--- src/rtl/ps2_direction_rx.sv ---
`timescale 1ns/1ps
// PS/2 keyboard receiver. It decodes the extended arrow-key make codes
// (E0 75/72/6B/74) into one-cycle up/down/left/right pulses for the snake game.
module ps2_direction_rx #(
  parameter int TIMEOUT_CYCLES = 25000
) (
  input  logic       clock_25,
  input  logic       reset,
  input  logic       ps2_clk,
  input  logic       ps2_data,
  output logic [7:0] scan_code,
  output logic       code_valid,
  output logic       frame_error,
  output logic       up_P,
  output logic       down_P,
  output logic       left_P,
  output logic       right_P
);

  localparam int WD_W = $clog2(TIMEOUT_CYCLES + 1);
  localparam logic [WD_W-1:0] WD_MAX  = WD_W'(TIMEOUT_CYCLES);
  localparam logic [WD_W-1:0] WD_LAST = WD_W'(TIMEOUT_CYCLES - 1);

  typedef enum logic [1:0] {
    IDLE   = 2'd0,
    DATA   = 2'd1,
    PARITY = 2'd2,
    STOP   = 2'd3
  } state_t;

  state_t          state_q;
  logic            clk_s1_q, clk_s2_q, clk_s3_q;
  logic            dat_s1_q, dat_s2_q;
  logic [7:0]      shift_q;
  logic [2:0]      bit_cnt_q;
  logic            par_ok_q;
  logic [WD_W-1:0] wd_q;
  logic            ext_q, brk_q;
  logic            fall_edge;
  logic            timeout;

  // Two-flop synchronizers; clk_s3_q keeps one cycle of clock history for edge detection.
  always_ff @(posedge clock_25 or negedge reset) begin
    if (!reset) begin
      clk_s1_q <= 1'b1;
      clk_s2_q <= 1'b1;
      clk_s3_q <= 1'b1;
      dat_s1_q <= 1'b1;
      dat_s2_q <= 1'b1;
    end else begin
      clk_s1_q <= ps2_clk;
      clk_s2_q <= clk_s1_q;
      clk_s3_q <= clk_s2_q;
      dat_s1_q <= ps2_data;
      dat_s2_q <= dat_s1_q;
    end
  end

  assign fall_edge = clk_s3_q & ~clk_s2_q;
  assign timeout   = (state_q != IDLE) && !fall_edge && (wd_q >= WD_LAST);

  always_ff @(posedge clock_25 or negedge reset) begin
    if (!reset) begin
      state_q     <= IDLE;
      shift_q     <= 8'h00;
      bit_cnt_q   <= 3'd0;
      par_ok_q    <= 1'b0;
      wd_q        <= '0;
      scan_code   <= 8'h00;
      code_valid  <= 1'b0;
      frame_error <= 1'b0;
    end else begin
      code_valid  <= 1'b0;
      frame_error <= 1'b0;

      if (state_q == IDLE || fall_edge) begin
        wd_q <= '0;
      end else if (wd_q != WD_MAX) begin
        wd_q <= wd_q + WD_W'(1);
      end

      case (state_q)
        IDLE: begin
          if (fall_edge && !dat_s2_q) begin
            state_q   <= DATA;
            bit_cnt_q <= 3'd0;
          end
        end
        DATA: begin
          if (fall_edge) begin
            shift_q   <= {dat_s2_q, shift_q[7:1]};
            bit_cnt_q <= bit_cnt_q + 3'd1;
            if (bit_cnt_q == 3'd7) begin
              state_q <= PARITY;
            end
          end
        end
        PARITY: begin
          if (fall_edge) begin
            par_ok_q <= ^{shift_q, dat_s2_q};
            state_q  <= STOP;
          end
        end
        STOP: begin
          if (fall_edge) begin
            state_q <= IDLE;
            if (par_ok_q && dat_s2_q) begin
              scan_code  <= shift_q;
              code_valid <= 1'b1;
            end else begin
              frame_error <= 1'b1;
            end
          end
        end
        default: state_q <= IDLE;
      endcase

      // A stalled keyboard abandons the partial byte.
      if (timeout) begin
        state_q     <= IDLE;
        shift_q     <= 8'h00;
        bit_cnt_q   <= 3'd0;
        frame_error <= 1'b1;
      end
    end
  end

  // Prefix tracking: E0 marks extended keys, F0 marks a release; any other byte ends the key.
  always_ff @(posedge clock_25 or negedge reset) begin
    if (!reset) begin
      ext_q   <= 1'b0;
      brk_q   <= 1'b0;
      up_P    <= 1'b0;
      down_P  <= 1'b0;
      left_P  <= 1'b0;
      right_P <= 1'b0;
    end else begin
      up_P    <= 1'b0;
      down_P  <= 1'b0;
      left_P  <= 1'b0;
      right_P <= 1'b0;
      if (frame_error) begin
        ext_q <= 1'b0;
        brk_q <= 1'b0;
      end else if (code_valid) begin
        case (scan_code)
          8'hE0: ext_q <= 1'b1;
          8'hF0: brk_q <= 1'b1;
          default: begin
            ext_q <= 1'b0;
            brk_q <= 1'b0;
            if (ext_q && !brk_q) begin
              case (scan_code)
                8'h75:   up_P    <= 1'b1;
                8'h72:   down_P  <= 1'b1;
                8'h6B:   left_P  <= 1'b1;
                8'h74:   right_P <= 1'b1;
                default: ;
              endcase
            end
          end
        endcase
      end
    end
  end

endmodule

--- config.mk ---
export PLATFORM = asap7
export DESIGN_NAME = ps2_direction_rx
export DESIGN_NICKNAME = d
export VERILOG_FILES = /design/src/rtl/ps2_direction_rx.sv
export SDC_FILE = /design/constraint.sdc
export NUM_CORES = 1
export LEC_CHECK = 0
export BUFFER_PORTS_ARGS = -buffer_cell BUFx3_ASAP7_75t_R
export CAP_MARGIN = 10
export CORE_MARGIN = 1
export CORE_UTILIZATION = 55
export CORNER = TC
export DETAILED_ROUTE_END_ITERATION = 10
export MAX_ROUTING_LAYER = M5
export PLACE_DENSITY = 0.85
export SLEW_MARGIN = 20
export SYNTH_ARGS = -nofsm -noshare
export SYNTH_HDL_FRONTEND = slang
export SYNTH_SLANG_ARGS = --single-unit
--- constraint.sdc ---
# times in ps, capacitances in fF
create_clock -name clock_25 -period 740 [get_ports clock_25]
set_input_delay 111 -clock clock_25 [delete_from_list [all_inputs] [get_ports clock_25]]
set_output_delay 111 -clock clock_25 [all_outputs]
set_load 1 [all_outputs]
==> results.cfg, run 1 <==
[routing]
ant_nets = 0
vias = 2193
drc = 0
via_per_inst = 6.195
drt-pass1-iter-count = 4
finalWirelength_um = 526
wl_per_cell_um = 1.486
drt_iter0_drc = 40

[layout]
drive_gt1_share_pct = 23.65
antenna_cells = 0
regArea_um2 = 18.95
final_util_pct = 65.61
final_nets = 299
multi_input_area_um2 = 14.26
layout.cells.non_filler = 354
synthToLayoutAreaGrowth_pct = 16.83
n_fill_cell = 303

[clock_network]
cts_tree = done
clkLatencyLatePin_ps = 58
cts_setup_buffers = 0
clock_path_buffers = 2
cts_max_level = 2
holdBufCountCts = 0
cts_made_buffers = 5
cts_resized = 0
path_clk_slew_ps = 42
root_buffer = BUFx2
cts.sinks = 50

[worst_setup_path]
critPathTopFamily = simple AND/OR/NAND/NOR gates
worst-path-buf-inv = 0
slowest_stage = DFFASRHQNx1
max_stage_delay_ps = 84
crit_path_end_kind = register
required_ps = 784
crit_fanout = 6
path_cells = OR5x1, OR4x1, OR5x1, XOR2x2, AND2x2
arrival_ps = 374
critPathMostFrequentCell = OR5x1
worstSetupPathType = register to register
start_kind = register

[logic_synthesis]
synth_cell_types = 25
ys_ff_latch = 50
yosysTopAreaCellShare_pct = 54.30
synthTopCellsByArea = DFFASRHQNx1 54%, NAND2x1 8.0%, AND3x1 5.0%
yosysTopAreaCell = DFFASRHQNx1
syn_inst = 226
ys.flop_type = DFFASRHQNx1
ys_top_cells_by_count = 50 x DFFASRHQNx1, 32 x NAND2x1, 31 x INVx1, 20 x AND3x1, 13 x OA21x2
yosysSeqAreaShare_pct = 54.30
yosysWarnings = 1
async_reset_ff_share_pct = 100.0
postSynthAreaPerCell_um2 = 0.1544
post-synth-top-count-cell = DFFASRHQNx1
netlist_area_um2 = 34.91

[pwr]
power.density_nw_per_um2 = 4977
peakVddDrop_mv = 1.180
p_leak_nw = 27.32

[timing]
relSlewSlack_pct = 51.65
rsz0062_at_grt = no
slew_viol_final = 0
min_period_over_period_pct = 44.62
max_freq_mhz = 3029
hold_viol_final = 0
fin_skew_ps = 7.442
worst_pin_slew_ps = 154.7
layout_min_cycle_time_ps = 330.2
setup_tns_ps = 0
setup_violations = 0

[grt]
grt_use_total_pct = 9.119
grt_overflow_total = 0
grt_max_degree = 51
grt_pass1_vias = 2044
grt_pass1_wl_um = 892

[floorplan]
fp.coreArea_um2 = 62.15
die_x_um = 9.966
initial_core_util_pct = 56.16
rows = 29
die_h_um = 9.966
die_area_um2 = 99.32
io_pins = 18

[place]
dpl.hpwl_um = 388.3
dp_cells = 346
port_buffers = 17
gp_congestion = 0.5382

[status]
outcome = finished, final reports clean

[job]
cap_violations = 0

[worst_hold_path]
hp-class = primary input to register
-- logic make-up after synthesis --
family | synth area share (%)
AOI/OAI and AO/OA | 12.49
DFF | 54.30
and+or+nand+nor | 23.31
other | 0.1253
xor gates and xnor gates | 5.054
buffers and inverters | 4.720
-- registers in the layout, summed over array words and instances, names as in the netlist, 2 cells and up --
signal     cells
state_q        2
wd_q          15
shift_q        8
bit_cnt_q      3
scan_code      8
-- path summary, 6_finish.rpt --
kind | from | end | slack (ps) | depth (start not counted)
setup / recovery | wd_q[3] | wd_q[14] | 410 | 5
hold / removal | ps2_data | dat_s1_q | 45 | 1
setup reg to reg | wd_q[3] | wd_q[14] | 410 | 5
hold reg to reg | clk_s1_q | clk_s2_q | 45 | 1
max in group asynchronous | reset | clk_s1_q | 595 | 1
min in group asynchronous | reset | wd_q[7] | 72 | 1
-- report_power, final --
group	leakage (nW)	total, mW	internal [mW]	switching (mW)
registers	7.87	0.0883	0.0728	0.0155
clock network	1.03	0.0436	0.0188	0.0248
logic	18.4	0.0711	0.0419	0.0292
-- routing by layer --
metal  global-route usage [%]  wire length [um]  up-vias
M7                          -                 0        -
M6                          -                 0        0
M5                      2.442                11        0
M4                      1.561                44       15
M3                      15.22               281      107
M2                      14.77               189     1224
M1                          -                 -      847
-- metrics by stage --
stage	hold slack, ps	cell area, um2	power (mW)	setup slack [ps]
finish	44.53	40.78	0.2030	409.8
global placement	47.51	39.93	0.1595	420.5
floorplan	46.63	37.05	0.1524	427.1
CTS	42.66	40.78	0.2034	409.7
detailed placement	48.62	39.93	0.1611	414.8
global route	39.20	40.78	0.2105	403.2
-- layout make-up --
| cell class | count | area share [%] |
|---|---|---|
| clock buffer | 7 | 1.895 |
| sequential | 50 | 46.48 |
| multi-input combinational | 140 | 34.97 |
| clock inverter | 1 | 0.1788 |
| tie | 50 | 5.363 |
| timing repair buffer | 17 | 3.647 |
| tap | 58 | 4.147 |
| inverter | 31 | 3.325 |
-- placed cells by master (no fill, tap or decap), drive strengths merged --
cell | Yosys | routed
OA211 | 9 | 9
AND4 | 1 | 1
OAI22 | 1 | 1
OR4 | 3 | 3
XOR2 | 4 | 4
AND3 | 20 | 20
AOI211 | 1 | 1
OA21 | 13 | 13
AND2 | 8 | 8
AO21 | 5 | 5
INV | 31 | 32
NOR2 | 4 | 4
AOI21 | 4 | 4
DFFASRHQN | 50 | 50
NAND2 | 32 | 32
BUF | 4 | 24
OAI21 | 2 | 2
XNOR2 | 7 | 7
AO221 | 2 | 2
AND5 | 4 | 4
OR5 | 3 | 3
TIEHI | 1 | 50
OR2 | 4 | 4
AO32 | 2 | 2
OR3 | 11 | 11
(Power assumes the default switching activity.)
==> run 2: changes to the inputs <==
Settings changed: ABC_AREA set to 1.
Clock period 740 ps to 330 ps, I/O delays scaled along.
==> run 2 against run 1 <==
Via count up 14%. Global-route usage down 0.24 points. Setup slack worse by 370 ps. Final area up 15%. Sequential share of layout area down 6.1 points. Area after synthesis up 17%. Final cell count up 20%. Combinational power rose to 2.8 times the previous value. Wire length up 7.8%. Hold slack worse by 34 ps. Register-to-register slack worse by 370 ps. Clock power up 90%. Highest routed layer unchanged.
==> results.cfg, run 2 <==
[grt]
grt_max_degree = 41
grt_use_total_pct = 8.878
grt_pass1_wl_um = 1014
grt_overflow_total = 0
grt_pass1_vias = 2356

[floorplan]
fp.coreArea_um2 = 71.41
rows = 31
initial_core_util_pct = 57.08
die_x_um = 10.61
io_pins = 18
die_area_um2 = 112.6
die_h_um = 10.61

[layout]
regMostFlops = wd_q
reg_top3 = wd_q x15, scan_code x8, shift_q x8
largest_register_ffs = 15
layout.cells.non_filler = 425
final_cell_mix = 50 x DFFASRHQNx1, 50 x TIEHIx1, 48 x INVx1
final_nets = 366
drive_gt1_share_pct = 20.11
antenna_cells = 0
synthToLayoutAreaGrowth_pct = 15.16

[worst_setup_path]
r2r_cells = 7
required_ps = 370
worst-path-buf-inv = 1
r2r_end = wd_q[13]
slowest_stage = DFFASRHQNx1
critPathTopFamily = simple AND/OR/NAND/NOR gates
reg2reg_from = wd_q[3]
path_cells = INVx1, AND3x1, NAND2x2, NOR2x2, NAND3x2, OR2x2, AOI21x1
start_kind = register
max_stage_delay_ps = 87
r2r_slack_ps = 42
worstSetupPathType = register to register
crit_path_end_kind = register
crit_fanout = 6
arrival_ps = 328

[timing]
min_period_over_period_pct = 87.31
worst_pin_slew_ps = 131.7
fin_skew_ps = 7.181
relSlewSlack_pct = 58.84
max_freq_mhz = 3471
slew_viol_final = 0
hold_viol_final = 0
rsz0062_at_grt = no
layout_min_cycle_time_ps = 288.1
setup_violations = 0
setup_tns_ps = 0

[logic_synthesis]
yosysSeqAreaShare_pct = 46.49
synthTopCellsByArea = DFFASRHQNx1 46%, NOR2x1 7.1%, NAND2x1 6.9%
ys_ff_latch = 50
async_reset_ff_share_pct = 100.0
netlist_area_um2 = 40.77
synthXorXnorAreaFrac_pct = 3.541
post-synth-top-count-cell = DFFASRHQNx1
yosysTopAreaCellShare_pct = 46.49
yosysWarnings = 1
syn_inst = 287
postSynthAreaPerCell_um2 = 0.1420
synthAdderAreaFrac_pct = 0
ys_top_cells_by_count = 50 x DFFASRHQNx1, 48 x INVx1, 33 x NOR2x1, 32 x NAND2x1, 17 x AO21x1
synth_cell_types = 33
synth_comb_area_leader = simple AND/OR/NAND/NOR gates
yosysTopAreaCell = DFFASRHQNx1
ys.flop_type = DFFASRHQNx1
synthSimpleGateAreaFrac_pct = 28.29
synth_compound_area_share_pct = 13.98

[clock_network]
cts.sinks = 50
cts_made_buffers = 5
root_buffer = BUFx2
clock_path_buffers = 2
cts_resized = 0
clkLatencyLatePin_ps = 59
cts_max_level = 2
path_clk_slew_ps = 49
cts_tree = done

[routing]
drt-pass1-iter-count = 4
drc = 0
finalWirelength_um = 567
ant_nets = 0
wl_per_cell_um = 1.334
via_per_inst = 5.889
vias = 2503
drt_iter0_drc = 97

[place]
port_buffers = 17
dp_cells = 412
gp_congestion = 0.5758
dpl.hpwl_um = 449.2

[status]
outcome = finished, final reports clean

[job]
cap_violations = 0

[worst_hold_path]
hp-class = primary input to asynchronous set/reset pin

[pwr]
peakVddDrop_mv = 3.197
power.density_nw_per_um2 = 9799
p_leak_nw = 30.97
[run 2: final cells by class]
class	instances	area [um2]
Clock inverter	3	0.4957
Sequential cell	50	18.95
Inverter	53	2.435
Tap cell	62	1.808
Timing Repair Buffer	24	2.027
Clock buffer	5	0.3645
Multi-Input combinational cell	178	18.68
Tie cell	50	2.187
Fill cell	343	24.47
[run 2: logic make-up (layout without fill, tap and decap cells)]
group / after synthesis / in the layout
simple gates: 115 / 115
buf+inv: 58 / 85
compound gates: 54 / 54
flops: 50 / 50
xor+xnor: 9 / 9
other cells: 1 / 50
[run 2: where the power goes]
| part | internal (mW) | leakage, nW | switching [mW] |
|---|---|---|---|
| logic | 0.0886 | 22.9 | 0.112 |
| clock network | 0.0211 | 0.688 | 0.0616 |
| registers | 0.149 | 7.43 | 0.0273 |
[run 2: how the worst max path moves through the flow]
stage                     to  startpoint  slack [ps]  cells after the start
detailed placement  wd_q[13]     wd_q[3]          52                      7
floorplan           wd_q[13]     wd_q[3]          69                      7
CTS                 wd_q[13]     wd_q[3]          45                      7
global placement    wd_q[13]     wd_q[3]          55                      7
finish              wd_q[13]     wd_q[3]          42                      7
global route        wd_q[12]     wd_q[0]          33                      8
[run 2: metal layers]
metal | up-vias | wire [um] | global-route usage [%] | part of all wire, %
M7 | - | 0 | - | 0
M1 | 998 | - | - | -
M5 | 0 | 10 | 1.623 | 1.8
M4 | 9 | 45 | 1.814 | 7.9
M6 | 0 | 0 | - | 0
M2 | 1392 | 218 | 15.29 | 38
M3 | 104 | 293 | 14.40 | 52
[run 2: what timing repair did]
| item | CTS | global route |
|---|---|---|
| endpoints found under the setup margin | 0 | 0 |
| hold buffers | 5 | 0 |
| hold endpoints to repair | 3 | 0 |
| setup buffers | 0 | 0 |
[run 2: through the flow]
step / worst slack [ps] / utilization [%] / hold slack [ps] / power, mW / area [um2]
after detailed placement: 51.76 / 64.03 / 47.62 / 0.3804 / 45.72
after global placement: 54.51 / 64.03 / 47.31 / 0.3782 / 45.72
after CTS: 44.72 / 65.74 / 13.12 / 0.4617 / 46.95
after floorplan: 69.43 / - / 22.83 / 0.3616 / 42.91
after global routing: 32.63 / 65.74 / 10.79 / 0.4794 / 46.95
final: 41.87 / 65.74 / 10.77 / 0.4601 / 46.95
